Note: the PDK is modified. The flow below ran on IHP SG13G2 with a modified .lib file, in which the cells' delays, pin capacitances and power were randomly rescaled. The results are therefore not those of the original IHP SG13G2. The other PDK files (.lef, .gds, wire RC) are unchanged.

$ cat src/rtl/bus_timer.sv
// Memory-mapped 16-bit interval timer: bus responder with an 8-byte register window and an IRQ source.
// Optional wait-state stretching of bus accesses is built when BUS_TIMER_WAIT_EN is defined.
module bus_timer #(
  parameter logic [15:0] P_BASE = 16'hD000,
  parameter int unsigned P_WAIT = 0
) (
  input  logic        I_clock,
  input  logic        I_reset,
  input  logic        I_phy2,
  input  logic [15:0] I_addr,
  input  logic        I_rdwr,
  input  logic [7:0]  I_wr_data,
  output logic [7:0]  O_rd_data,
  output logic        O_sel,
  output logic        O_ready,
  output logic        O_irq
);

  localparam logic [2:0] LP_OFF_RLD_LO = 3'd0;
  localparam logic [2:0] LP_OFF_RLD_HI = 3'd1;
  localparam logic [2:0] LP_OFF_CNT_LO = 3'd2;
  localparam logic [2:0] LP_OFF_CNT_HI = 3'd3;
  localparam logic [2:0] LP_OFF_CTRL   = 3'd4;
  localparam logic [2:0] LP_OFF_STAT   = 3'd5;

  logic        r_last_phy2;
  logic [7:0]  r_rld_lo;
  logic [7:0]  r_rld_hi;
  logic [15:0] r_cnt;
  logic [7:0]  r_snap;
  logic        r_en;
  logic        r_irq_en;
  logic        r_oneshot;
  logic        r_expired;
  logic        r_irq;

  logic        w_pf;
  logic [2:0]  w_off;
  logic        w_done;
  logic        w_wr;
  logic        w_rd;
  logic        w_expire;
  logic        w_wr_rld_hi;
  logic        w_w1c;

  assign w_pf   = r_last_phy2 & ~I_phy2;
  assign O_sel  = (I_addr[15:3] == P_BASE[15:3]);
  assign w_off  = I_addr[2:0];
  assign w_done = w_pf & O_sel & O_ready;
  assign w_wr   = w_done & ~I_rdwr;
  assign w_rd   = w_done & I_rdwr;

  assign w_expire    = r_en & (r_cnt == 16'd0);
  assign w_wr_rld_hi = w_wr & (w_off == LP_OFF_RLD_HI);
  assign w_w1c       = w_wr & (w_off == LP_OFF_STAT) & I_wr_data[0];

`ifdef BUS_TIMER_WAIT_EN
  // state | meaning
  // IDLE  | r_wcnt == 0, no stretched phase-2 periods taken yet
  // WAIT  | r_wcnt != 0, access held off until r_wcnt reaches P_WAIT
  localparam logic [2:0] LP_WAIT = 3'(P_WAIT);

  logic [2:0] r_wcnt;

  assign O_ready = ~(O_sel & (r_wcnt != LP_WAIT));

  always_ff @(posedge I_clock or posedge I_reset) begin
    if (I_reset) begin
      r_wcnt <= 3'd0;
    end else if (w_pf) begin
      if (!O_sel || O_ready) begin
        r_wcnt <= 3'd0;
      end else begin
        r_wcnt <= r_wcnt + 3'd1;
      end
    end
  end
`else
  localparam logic [2:0] LP_WAIT_UNUSED = 3'(P_WAIT);

  assign O_ready = 1'b1;
`endif

  always_ff @(posedge I_clock or posedge I_reset) begin
    if (I_reset) begin
      r_last_phy2 <= 1'b0;
      r_rld_lo    <= 8'h00;
      r_rld_hi    <= 8'h00;
      r_cnt       <= 16'h0000;
      r_snap      <= 8'h00;
      r_en        <= 1'b0;
      r_irq_en    <= 1'b0;
      r_oneshot   <= 1'b0;
      r_expired   <= 1'b0;
      r_irq       <= 1'b0;
    end else begin
      r_last_phy2 <= I_phy2;
      r_irq       <= r_expired & r_irq_en;

      if (w_pf) begin
        if (r_en) begin
          if (w_expire) begin
            r_cnt <= {r_rld_hi, r_rld_lo};
            if (r_oneshot) begin
              r_en <= 1'b0;
            end
          end else begin
            r_cnt <= r_cnt - 16'd1;
          end
        end

        // Bus writes come after counting so that a same-edge write overrides it.
        if (w_wr) begin
          case (w_off)
            LP_OFF_RLD_LO: r_rld_lo <= I_wr_data;
            LP_OFF_RLD_HI: begin
              r_rld_hi <= I_wr_data;
              r_cnt    <= {I_wr_data, r_rld_lo};
            end
            LP_OFF_CTRL: begin
              r_en      <= I_wr_data[0];
              r_irq_en  <= I_wr_data[1];
              r_oneshot <= I_wr_data[2];
            end
            default: ;
          endcase
        end

        if (w_rd && (w_off == LP_OFF_CNT_LO)) begin
          r_snap <= r_cnt[15:8];
        end

        // EXPIRED priority: reload write clears, then expiry sets, then W1C clears.
        if (w_wr_rld_hi) begin
          r_expired <= 1'b0;
        end else if (w_expire) begin
          r_expired <= 1'b1;
        end else if (w_w1c) begin
          r_expired <= 1'b0;
        end
      end
    end
  end

  always_comb begin
    O_rd_data = 8'h00;
    if (O_sel) begin
      case (w_off)
        LP_OFF_RLD_LO: O_rd_data = r_rld_lo;
        LP_OFF_RLD_HI: O_rd_data = r_rld_hi;
        LP_OFF_CNT_LO: O_rd_data = r_cnt[7:0];
        LP_OFF_CNT_HI: O_rd_data = r_snap;
        LP_OFF_CTRL:   O_rd_data = {5'b00000, r_oneshot, r_irq_en, r_en};
        LP_OFF_STAT:   O_rd_data = {7'b0000000, r_expired};
        default:       O_rd_data = 8'h00;
      endcase
    end
  end

  assign O_irq = r_irq;

endmodule

$ cat config.mk
export PLATFORM = ihp-sg13g2
export DESIGN_NAME = bus_timer
export DESIGN_NICKNAME = d
export VERILOG_FILES = /design/src/rtl/bus_timer.sv
export SDC_FILE = /design/constraint.sdc
export NUM_CORES = 1
export LEC_CHECK = 0
export BUFFER_PORTS_ARGS = -buffer_cell sg13g2_buf_4
export CAP_MARGIN = 10
export CORE_ASPECT_RATIO = 1.25
export CORE_UTILIZATION = 63
export CTS_BUF_LIST = sg13g2_buf_4
export DETAILED_ROUTE_END_ITERATION = 8
export LIB_FILES = /design/modified/sg13g2_stdcell_typ_1p20V_25C.lib
export PLACE_DENSITY = 0.93
export SYNTH_ARGS = -nofsm -noshare
export SYNTH_HDL_FRONTEND = slang
export SYNTH_SLANG_ARGS = --single-unit
$ cat constraint.sdc
create_clock -name I_clock -period 2.5 [get_ports I_clock]
set_input_delay 0.125 -clock I_clock [delete_from_list [all_inputs] [get_ports I_clock]]
set_output_delay 0.125 -clock I_clock [all_outputs]
set_load 0.01 [all_outputs]
$ cat ihp-sg13g2_excerpts/config.mk
# From ihp-sg13g2/config.mk (excerpt)
# The design's config.mk overrides what is set with ?=.
export DONT_USE_CELLS += \
sg13g2_lgcp_1 \
sg13g2_sighold \
sg13g2_slgcp_1 \
sg13g2_dfrbp_2
export IO_PLACER_V ?= Metal2
export IO_PLACER_H ?= Metal3
export CORE_MARGIN ?= 17.5
export PLACE_DENSITY ?= 0.65
export MIN_ROUTING_LAYER    ?= Metal2
export MAX_ROUTING_LAYER    ?= Metal5
$ cat ihp-sg13g2_excerpts/tech.lef
# From ihp-sg13g2/lef/sg13g2_tech.lef (excerpt)
LAYER Metal1
  TYPE ROUTING ;
  DIRECTION HORIZONTAL ;
  PITCH 0.42 ;
  WIDTH 0.16 ;
END Metal1
LAYER Metal2
  TYPE ROUTING ;
  DIRECTION VERTICAL ;
  PITCH 0.48 ;
  WIDTH 0.20 ;
END Metal2
LAYER Metal3
  TYPE ROUTING ;
  DIRECTION HORIZONTAL ;
  PITCH 0.42 ;
  WIDTH 0.20 ;
END Metal3
LAYER Metal4
  TYPE ROUTING ;
  DIRECTION VERTICAL ;
  PITCH 0.48 ;
  WIDTH 0.20 ;
END Metal4
LAYER Metal5
  TYPE ROUTING ;
  DIRECTION HORIZONTAL ;
  PITCH 0.42 ;
  WIDTH 0.20 ;
END Metal5
# From ihp-sg13g2/lef/sg13g2_stdcell.lef (excerpt)
SITE CoreSite
  CLASS CORE ;
  SIZE 0.48 BY 3.78 ;
END CoreSite
$ cat ihp-sg13g2_excerpts/setRC.tcl
# From ihp-sg13g2/setRC.tcl (excerpt)
# kohm/um and pF/um, for estimates until the routed wires are extracted.
set_layer_rc -layer Metal2 -resistance 2.53519E-03 -capacitance 1.69121E-04
set_layer_rc -layer Metal3 -resistance 1.54329E-03 -capacitance 1.82832E-04
set_layer_rc -layer Metal4 -resistance 6.31424E-04 -capacitance 1.66454E-04
set_layer_rc -layer Metal5 -resistance 6.84051E-04 -capacitance 8.57431E-05
set_wire_rc -signal -resistance 2.07259E-03 -capacitance 1.73072E-04
set_wire_rc -clock -resistance 2.48603E-03 -capacitance 1.44812E-04
$ cat ihp-sg13g2_excerpts/modified/cells.lib
/* Modified .lib (not the original IHP SG13G2 values) */
/* Excerpt of the modified library that the flow read. It holds, for a selection of cell families,
   the type with the most instances after synthesis. It also covers part of the worst setup path
   after layout. Some of that path's arcs have their delay table, with only the index points near
   the path's slews and loads. Of an arc's conditions, only those that set its delay on the path are
   kept. The other tables are samples, cut to their first index points. Other cells, attributes and
   tables are omitted. */
/* /design/modified/sg13g2_stdcell_typ_1p20V_25C.lib (modified) */
library (sg13g2_stdcell_typ_1p20V_25C) {
  delay_model : table_lookup;
  capacitive_load_unit (1,pf);
  leakage_power_unit : "1pW";
  time_unit : "1ns";
  voltage_unit : "1V";
  input_threshold_pct_fall : 50;
  input_threshold_pct_rise : 50;
  nom_voltage : 1.2;
  output_threshold_pct_fall : 50;
  output_threshold_pct_rise : 50;
  slew_lower_threshold_pct_fall : 20;
  slew_lower_threshold_pct_rise : 20;
  slew_upper_threshold_pct_fall : 80;
  slew_upper_threshold_pct_rise : 80;
  power_lut_template (POWER_7x7ds1) {
    variable_1 : input_transition_time;
    variable_2 : total_output_net_capacitance;
  }
  lu_table_template (TIMING_DELAY_7x7ds1) {
    variable_1 : input_net_transition;
    variable_2 : total_output_net_capacitance;
  }
  power_lut_template (passive_POWER_7x1ds1) {
    variable_1 : input_transition_time;
  }
  cell (sg13g2_a21oi_1) {
    area : 9.072;
    cell_leakage_power : 188.887;
    pin (Y) {
      direction : "output";
      function : "!((A1*A2)+B1)";
      max_capacitance : 0.3;
      timing () {
        related_pin : "A1";
        timing_sense : negative_unate;
        timing_type : combinational;
        cell_rise (TIMING_DELAY_7x7ds1) {
          index_1 ("0.0186, 0.0966");
          index_2 ("0.001, 0.0234, 0.039");
          values ( \
            "0.0290843, 0.110796, 0.166616", \
            "0.0450416, 0.13092, 0.187004" \
          );
        }
      }
    }
    pin (A1) {
      direction : "input";
      capacitance : 0.00232072;
      rise_capacitance : 0.00229916;
      fall_capacitance : 0.00234228;
    }
    pin (A2) {
      direction : "input";
      capacitance : 0.00234811;
      rise_capacitance : 0.00238378;
      fall_capacitance : 0.00231243;
    }
    pin (B1) {
      direction : "input";
      capacitance : 0.00221628;
      rise_capacitance : 0.00227058;
      fall_capacitance : 0.002162;
    }
  }
  cell (sg13g2_and2_1) {
    area : 9.072;
    cell_leakage_power : 279.348;
    pin (X) {
      direction : "output";
      function : "(A*B)";
      max_capacitance : 0.3;
      timing () {
        related_pin : "A";
        timing_sense : positive_unate;
        timing_type : combinational;
        cell_rise (TIMING_DELAY_7x7ds1) {
          index_1 ("0.0186, 0.0966, 0.174");
          index_2 ("0.001, 0.0234");
          values ( \
            "0.0417674, 0.0851017", \
            "0.0620469, 0.105994", \
            "0.0753549, 0.119823" \
          );
        }
      }
    }
    pin (A) {
      direction : "input";
      capacitance : 0.00185607;
      rise_capacitance : 0.00185739;
      fall_capacitance : 0.00185474;
    }
    pin (B) {
      direction : "input";
      capacitance : 0.00185137;
      rise_capacitance : 0.00189033;
      fall_capacitance : 0.0018124;
    }
  }
  cell (sg13g2_buf_1) {
    area : 7.2576;
    cell_leakage_power : 240.491;
    pin (X) {
      direction : "output";
      function : "A";
      max_capacitance : 0.3;
      timing () {
        related_pin : "A";
        timing_sense : positive_unate;
        timing_type : combinational;
        cell_rise (TIMING_DELAY_7x7ds1) {
          index_1 ("0.0186, 0.0966, 0.174, 0.3294");
          index_2 ("0.0234, 0.039, 0.0648");
          values ( \
            "0.061117, 0.0842122, 0.122334", \
            "0.0790908, 0.102224, 0.140286", \
            "0.0905129, 0.113602, 0.151728", \
            "0.107433, 0.130479, 0.168432" \
          );
        }
      }
    }
    pin (A) {
      direction : "input";
      capacitance : 0.00228602;
      rise_capacitance : 0.00231566;
      fall_capacitance : 0.00225639;
    }
  }
  cell (sg13g2_dfrbpq_1) {
    area : 48.9888;
    cell_leakage_power : 1031.24;
    pin (Q) {
      direction : "output";
      function : "IQ";
      max_capacitance : 0.3;
      timing () {
        related_pin : "CLK";
        timing_sense : non_unate;
        timing_type : rising_edge;
        cell_rise (TIMING_DELAY_7x7ds1) {
          index_1 ("0.0186, 0.0966");
          index_2 ("0.001, 0.0234");
          values ( \
            "0.139118, 0.197185", \
            "0.172556, 0.231135" \
          );
        }
      }
    }
    pin (CLK) {
      direction : "input";
      capacitance : 0.00307434;
      rise_capacitance : 0.00329598;
      fall_capacitance : 0.00281577;
      internal_power () {
        rise_power (passive_POWER_7x1ds1) {
          index_1 ("0.0186, 0.0966, 0.174");
          values ( \
            "0.0107154, 0.0103407, 0.0103663" \
          );
        }
      }
    }
    pin (D) {
      direction : "input";
      capacitance : 0.00157578;
      rise_capacitance : 0.00156458;
      fall_capacitance : 0.00158699;
    }
    pin (RESET_B) {
      direction : "input";
      capacitance : 0.00564619;
      rise_capacitance : 0.00565721;
      fall_capacitance : 0.005637;
    }
    ff (IQ,IQN) {
      clear : "RESET_B'";
      clocked_on : "CLK";
      next_state : "D";
    }
  }
  cell (sg13g2_inv_1) {
    area : 5.4432;
    cell_leakage_power : 120.336;
    pin (Y) {
      direction : "output";
      function : "!(A)";
      max_capacitance : 0.3;
      timing () {
        related_pin : "A";
        timing_sense : negative_unate;
        timing_type : combinational;
        cell_rise (TIMING_DELAY_7x7ds1) {
          index_1 ("0.0186, 0.0966, 0.174");
          index_2 ("0.001, 0.0234");
          values ( \
            "0.0133671, 0.055183", \
            "0.0258917, 0.0827964", \
            "0.0321485, 0.10467" \
          );
        }
      }
    }
    pin (A) {
      direction : "input";
      capacitance : 0.00295347;
      rise_capacitance : 0.00300678;
      fall_capacitance : 0.00290018;
    }
  }
  cell (sg13g2_mux2_1) {
    area : 18.144;
    cell_leakage_power : 307.924;
    pin (X) {
      direction : "output";
      function : "(!S*A0)+(S*A1)";
      max_capacitance : 0.3;
      timing () {
        related_pin : "S";
        timing_sense : negative_unate;
        timing_type : combinational;
        when : "(A0 * !A1)";
        cell_fall (TIMING_DELAY_7x7ds1) {
          index_1 ("0.0186, 0.0966");
          index_2 ("0.001, 0.0234");
          values ( \
            "0.11643, 0.171935", \
            "0.144473, 0.199917" \
          );
        }
      }
      internal_power () {
        related_pin : "S";
        rise_power (POWER_7x7ds1) {
          index_1 ("0.0186, 0.0966");
          index_2 ("0.001, 0.0234");
          values ( \
            "0.00962138, 0.0100248", \
            "0.00952456, 0.00990753" \
          );
        }
      }
    }
    pin (A0) {
      direction : "input";
      capacitance : 0.00258591;
      rise_capacitance : 0.0026254;
      fall_capacitance : 0.00254641;
    }
    pin (A1) {
      direction : "input";
      capacitance : 0.00268269;
      rise_capacitance : 0.00272202;
      fall_capacitance : 0.00264336;
    }
    pin (S) {
      direction : "input";
      capacitance : 0.00469679;
      rise_capacitance : 0.00473983;
      fall_capacitance : 0.00465375;
    }
  }
  cell (sg13g2_nand2_1) {
    area : 7.2576;
    cell_leakage_power : 196.614;
    pin (Y) {
      direction : "output";
      function : "!(A*B)";
      max_capacitance : 0.3;
      timing () {
        related_pin : "A";
        timing_sense : negative_unate;
        timing_type : combinational;
        cell_fall (TIMING_DELAY_7x7ds1) {
          index_1 ("0.174, 0.3294");
          index_2 ("0.0234, 0.039");
          values ( \
            "0.166994, 0.224258", \
            "0.213439, 0.280616" \
          );
        }
      }
    }
    pin (A) {
      direction : "input";
      capacitance : 0.00282821;
      rise_capacitance : 0.00286909;
      fall_capacitance : 0.00278734;
    }
    pin (B) {
      direction : "input";
      capacitance : 0.00291856;
      rise_capacitance : 0.00303411;
      fall_capacitance : 0.002803;
    }
  }
  cell (sg13g2_nor2_1) {
    area : 7.2576;
    cell_leakage_power : 94.5328;
    pin (Y) {
      direction : "output";
      function : "!(A+B)";
      max_capacitance : 0.3;
      internal_power () {
        related_pin : "B";
        rise_power (POWER_7x7ds1) {
          index_1 ("0.0186, 0.0966");
          index_2 ("0.001, 0.0234, 0.039");
          values ( \
            "0.00227585, 0.00270153, 0.00270408", \
            "0.00219086, 0.00244346, 0.00247965" \
          );
        }
      }
    }
    pin (A) {
      direction : "input";
      capacitance : 0.00328393;
      rise_capacitance : 0.00325315;
      fall_capacitance : 0.00331471;
    }
    pin (B) {
      direction : "input";
      capacitance : 0.00315258;
      rise_capacitance : 0.00323219;
      fall_capacitance : 0.00307297;
    }
  }
  cell (sg13g2_nor4_1) {
    area : 10.8864;
    pin (Y) {
      direction : "output";
      function : "!(A+B+C+D)";
      max_capacitance : 0.3;
      timing () {
        related_pin : "D";
        timing_sense : negative_unate;
        timing_type : combinational;
        cell_rise (TIMING_DELAY_7x7ds1) {
          index_1 ("0.0966, 0.174");
          index_2 ("0.0234, 0.039");
          values ( \
            "0.227019, 0.341264", \
            "0.243822, 0.35797" \
          );
        }
      }
    }
    pin (A) {
      direction : "input";
      capacitance : 0.00322569;
      rise_capacitance : 0.00318859;
      fall_capacitance : 0.00326278;
    }
    pin (B) {
      direction : "input";
      capacitance : 0.00324324;
      rise_capacitance : 0.00323338;
      fall_capacitance : 0.00325309;
    }
    pin (C) {
      direction : "input";
      capacitance : 0.00321012;
      rise_capacitance : 0.00322506;
      fall_capacitance : 0.00319516;
    }
    pin (D) {
      direction : "input";
      capacitance : 0.0030592;
      rise_capacitance : 0.00315842;
      fall_capacitance : 0.00295999;
    }
  }
  cell (sg13g2_o21ai_1) {
    area : 9.072;
    cell_leakage_power : 155.767;
    pin (Y) {
      direction : "output";
      function : "!((A1+A2)*B1)";
      max_capacitance : 0.3;
      timing () {
        related_pin : "A1";
        timing_sense : negative_unate;
        timing_type : combinational;
        cell_rise (TIMING_DELAY_7x7ds1) {
          index_1 ("0.0186, 0.0966");
          index_2 ("0.001, 0.0234, 0.039");
          values ( \
            "0.0360944, 0.120759, 0.178731", \
            "0.0514881, 0.138257, 0.196383" \
          );
        }
      }
    }
    pin (A1) {
      direction : "input";
      capacitance : 0.00269724;
      rise_capacitance : 0.00277134;
      fall_capacitance : 0.00262314;
    }
    pin (A2) {
      direction : "input";
      capacitance : 0.00267248;
      rise_capacitance : 0.00282203;
      fall_capacitance : 0.00252293;
    }
    pin (B1) {
      direction : "input";
      capacitance : 0.0025677;
      rise_capacitance : 0.0026397;
      fall_capacitance : 0.00249571;
    }
  }
  cell (sg13g2_or2_1) {
    area : 9.072;
    cell_leakage_power : 266.556;
    pin (X) {
      direction : "output";
      function : "(A+B)";
      max_capacitance : 0.3;
      timing () {
        related_pin : "A";
        timing_sense : positive_unate;
        timing_type : combinational;
        cell_rise (TIMING_DELAY_7x7ds1) {
          index_1 ("0.0186, 0.0966, 0.174");
          index_2 ("0.001, 0.0234, 0.039");
          values ( \
            "0.0411477, 0.0893089, 0.121015", \
            "0.0682772, 0.11682, 0.148565", \
            "0.0857728, 0.134951, 0.166666" \
          );
        }
      }
    }
    pin (A) {
      direction : "input";
      capacitance : 0.0017775;
      rise_capacitance : 0.0017707;
      fall_capacitance : 0.0017843;
    }
    pin (B) {
      direction : "input";
      capacitance : 0.00165393;
      rise_capacitance : 0.00169125;
      fall_capacitance : 0.00161659;
    }
  }
  cell (sg13g2_tiehi) {
    area : 7.2576;
    cell_leakage_power : 76.0666;
    pin (L_HI) {
      direction : "output";
      function : "1";
    }
  }
  cell (sg13g2_xnor2_1) {
    area : 14.5152;
    cell_leakage_power : 223.982;
    pin (Y) {
      direction : "output";
      function : "!(A^B)";
      max_capacitance : 0.3;
      timing () {
        related_pin : "A";
        timing_sense : non_unate;
        timing_type : combinational;
        cell_rise (TIMING_DELAY_7x7ds1) {
          index_1 ("0.0186, 0.0966");
          index_2 ("0.001, 0.0234");
          values ( \
            "0.0299179, 0.102528", \
            "0.0450658, 0.120221" \
          );
        }
      }
    }
    pin (A) {
      direction : "input";
      capacitance : 0.00607153;
      rise_capacitance : 0.00610738;
      fall_capacitance : 0.00603569;
    }
    pin (B) {
      direction : "input";
      capacitance : 0.00549537;
      rise_capacitance : 0.00551838;
      fall_capacitance : 0.00547237;
    }
  }
}
(results with the modified .lib)
## Cells and area after synthesis, for the excerpt's cell types

Instances and area:

| cell type | count | area (sq um) |
|---|---|---|
| dfrbpq_1 | 46 | 2253.5 |
| mux2_1 | 33 | 598.8 |
| nor2_1 | 20 | 145.2 |
| inv_1 | 17 | 92.5 |
| a21oi_1 | 15 | 136.1 |
| nand2_1 | 12 | 87.1 |
| and2_1 | 10 | 90.7 |
| o21ai_1 | 10 | 90.7 |
| buf_1 | 10 | 72.6 |
| nor4_1 | 9 | 98.0 |
| or2_1 | 5 | 45.4 |
| xnor2_1 | 2 | 29.0 |
| tiehi | 1 | 7.3 |
| types not in the excerpt (15) | 62 | 839.8 |
| all cells | 252 | 4586.6 |

## Worst setup path after layout, arc by arc

Loads are pin plus wire capacitance. Wire resistance can move a delay away from a plain table lookup.

- Kind: register -> register
- Launch clock arrival: 0.1118 ns

Arcs:

| cell type | pins | edges | wire delay to the input (ns) | input slew (ns) | fanout | load (pF) | cell delay (ns) | output arrival (ns) |
|---|---|---|---|---|---|---|---|---|
| dfrbpq_1 | CLK -> Q | rise -> rise | 0.0000 | 0.0257 | 2 | 0.0072 | 0.1583 | 0.2701 |
| nor2b_1 | B_N -> Y | rise -> rise | 0.0000 | 0.0352 | 7 | 0.0351 | 0.1718 | 0.4419 |
| nand2_1 | A -> Y | rise -> fall | 0.0005 | 0.1850 | 5 | 0.0243 | 0.1735 | 0.6160 |
| nor4_1 | D -> Y | fall -> rise | 0.0001 | 0.1386 | 4 | 0.0274 | 0.2651 | 0.8811 |
| buf_1 | A -> X | rise -> rise | 0.0003 | 0.3098 | 7 | 0.0375 | 0.1257 | 1.0071 |
| buf_1 | A -> X | rise -> rise | 0.0007 | 0.0845 | 7 | 0.0295 | 0.0851 | 1.0929 |
| mux2_1 | S -> X | rise -> fall | 0.0004 | 0.0669 | 1 | 0.0059 | 0.1460 | 1.2392 |

- Arrival: 1.2393 ns
- Required time: 2.5045 ns
- Path slack: 1.2652 ns

(results with the modified .lib)
==> qor.csv <==
metric,value,unit
ctsLongestPathBuffers,2,
hpwl,6668,um
layout.nets,330,
clock_latency,0.11,ns
syn_avg_cell_area,18.20,sq um
initial_core_util,0.6667,
leakagePower,208.0,nW
reg2reg_depth,6,
pwr-share-clk,0.246,
ys_seq_area_frac,0.4913,
root_buffer,buf_4,
setup_viol,0,
hold_violations,0,
final_area,5276,sq um
cts_tree,built,
post-route-period-util,0.4939,
area_growth,15.03,%
critPathArrivalTime,1.24,ns
power_frac_seq,0.700,
antenna_found_initial,0,
end_kind,flop,
post_drt_wl_per_cell,28.73,um
yosysTopAreaCell,dfrbpq_1,
switching_power,189.7,uW
hp-class,primary input to flop,
dr.pass1.iters,4,
drtAntennaViolNets,0,
synth_commonest_cells,"dfrbpq_1 (46), mux2_1 (33), nor2_1 (20)",
antennaDiodeCount,0,
cts_setup_buffers,0,
cts.sinks,46,
combPwrFrac,0.054,
ys_types,28,
die_area,14520,sq um
setup_tns,0,ns
worst_pin_slew,0.3516,ns
holdBufCountCts,0,
critPathLaunchType,flop,
crit_type,flop to flop,
yosys_register_bits,46,
die_y,130.4,um
drc,0,
die_x,111.3,um
totalWireLength,8677,um
metal2_length,4586,um
p_per_area,261.1,nW/um^2
grt_overflow,0,
yosys-top-cells-area,"dfrbpq_1 (49%), mux2_1 (13%), mux4_1 (5.0%)",
cts_buffers,9,
rows,24,
core_region_area,6880,sq um
place_area,5135,sq um
grt_pass1_vias,2049,
metal3_length,3483,um
synth_warnings,1,
routabilityCongestion,0.5444,
swShare,0.1377,
layout_min_cycle_time,1.235,ns
final.setup_skew,0.003978,ns
syn_nets,280,
outcome,"complete, no violations",
max_freq,0.8099,GHz
ios,39,
drv_fanout,0,
synthesis.area,4587,sq um
num_vias,2068,
synth_cells,252,
post-synth-top-count-cell,dfrbpq_1,
synth_top_flop_cell,dfrbpq_1,
relSlewSlack,0.8598,
netlist.area_leader.share,0.4913,
p_int,1.188,mW
detailedRoute.firstIterationViolations,139,
viasPerCell,6.848,
hold_depth,1,
rsz0062_at_grt,false,
drv_cap,0,
grt_pass1_wl,13380,um
nWellTaps,0,
htree_levels,3,
grt_util_all_layers,0.08413,
place.port_buffers,37,
drive_gt1_frac,0.1623,
crit_path_max_fanout,7,
cts_resized,0,
grt_max_degree,9,
fillers,298,
drv_slew,0,
required,2.50,ns
metal4_length,607,um
ir_worst_vdd,2367,uV
clkTransAtPathRegs,0.03,ns
-- cell usage in the layout (no fill, tap or decap), drive strengths merged --
cell type	count
tiehi	1
inv	19
or2	5
and2	10
xor2	2
nor4	10
nand3	4
mux4	6
or3	4
xnor2	2
a22oi	6
a21oi	15
mux2	33
o21ai	10
nand3b	2
or4	3
nor2	20
a221oi	2
nand2b	2
dfrbpq	46
nor2b	11
buf	60
nand2	12
nand4	3
nor3	14
-- state kept, by name, indices dropped and copies added (netlist names) --
name / flops
r_snap: 8
r_en: 1
r_oneshot: 1
r_last_phy2: 1
r_irq_en: 1
r_expired: 1
O_irq: 1
r_rld_hi: 8
r_cnt: 16
r_rld_lo: 8
-- area by class of cell --
class / count / area [sq um] / area share
Clock inverter: 2 / 10.89 / 0.002063
Timing Repair Buffer: 51 / 638.7 / 0.1210
Inverter: 17 / 92.53 / 0.01754
Sequential cell: 46 / 2253 / 0.4271
Multi-Input combinational cell: 176 / 2143 / 0.4061
Tie cell: 1 / 7.258 / 0.001376
Clock buffer: 9 / 130.6 / 0.02476
-- power groups by stage --
| stage | sequential, mW | combinational (mW) | clock, mW |
|---|---|---|---|
| 2_1_floorplan | 0.971 | 0.0316 | 0 |
| 3_3_place_gp | 0.971 | 0.0725 | 0 |
| 3_5_place_dp | 0.971 | 0.0746 | 0 |
| 4_1_cts | 0.964 | 0.0750 | 0.345 |
| 5_1_grt | 0.963 | 0.0794 | 0.370 |
| 6_report | 0.964 | 0.0750 | 0.339 |
-- logic make-up (layout without fill, tap and decap cells) --
family,Yosys count,count (layout),synth area share
other cells,1,1,0.001582
simple gates,100,100,0.2041
mux,39,39,0.1804
xor+xnor,4,4,0.01266
buf+inv,29,79,0.03995
compound gates,33,33,0.06997
flops,46,46,0.4913
-- worst max-delay path, stage by stage, from the launching register on --
cell and delay, ns:
dfrbpq_1 0.16, nor2b_1 0.17, nand2_1 0.17, nor4_1 0.27, buf_1 0.13, buf_1 0.09
mux2_1 0.15
-- final timing paths --
path / from / endpoint / slack [ns]
hold reg to reg: r_rld_lo[4]$_DFFE_PP0P_ / r_cnt[4]$_DFFE_PP0P_ / 0.24
max in group asynchronous: I_reset / r_cnt[14]$_DFFE_PP0P_ / 1.92
min in group asynchronous: I_reset / r_last_phy2$_DFF_PP0_ / 0.24
setup / recovery: r_last_phy2$_DFF_PP0_ / r_rld_hi[7]$_DFFE_PP0P_ / 1.27
hold / removal: I_phy2 / r_last_phy2$_DFF_PP0_ / 0.07
setup reg to reg: r_last_phy2$_DFF_PP0_ / r_rld_hi[7]$_DFFE_PP0P_ / 1.27
-- through the flow --
step	instances	hold WS (ns)	util	power [mW]	setup slack [ns]
6_report	302	0.07279	0.7669	1.377	1.265
5_1_grt	302	0.05719	0.7669	1.413	1.165
2_1_floorplan	252	0.1537	-	1.002	1.534
3_3_place_gp	291	0.1883	0.7463	1.043	1.311
3_5_place_dp	291	0.1890	0.7463	1.045	1.265
4_1_cts	302	0.06586	0.7669	1.384	1.304
-- routing by layer --
metal,GRT usage,share of wire,vias up
Metal5,0,0,-
Metal4,0.001289,0.070,0
Metal1,-,-,1036
Metal3,0.1180,0.40,102
Metal2,0.2303,0.53,930
Power figures use the tool's default switching activity.
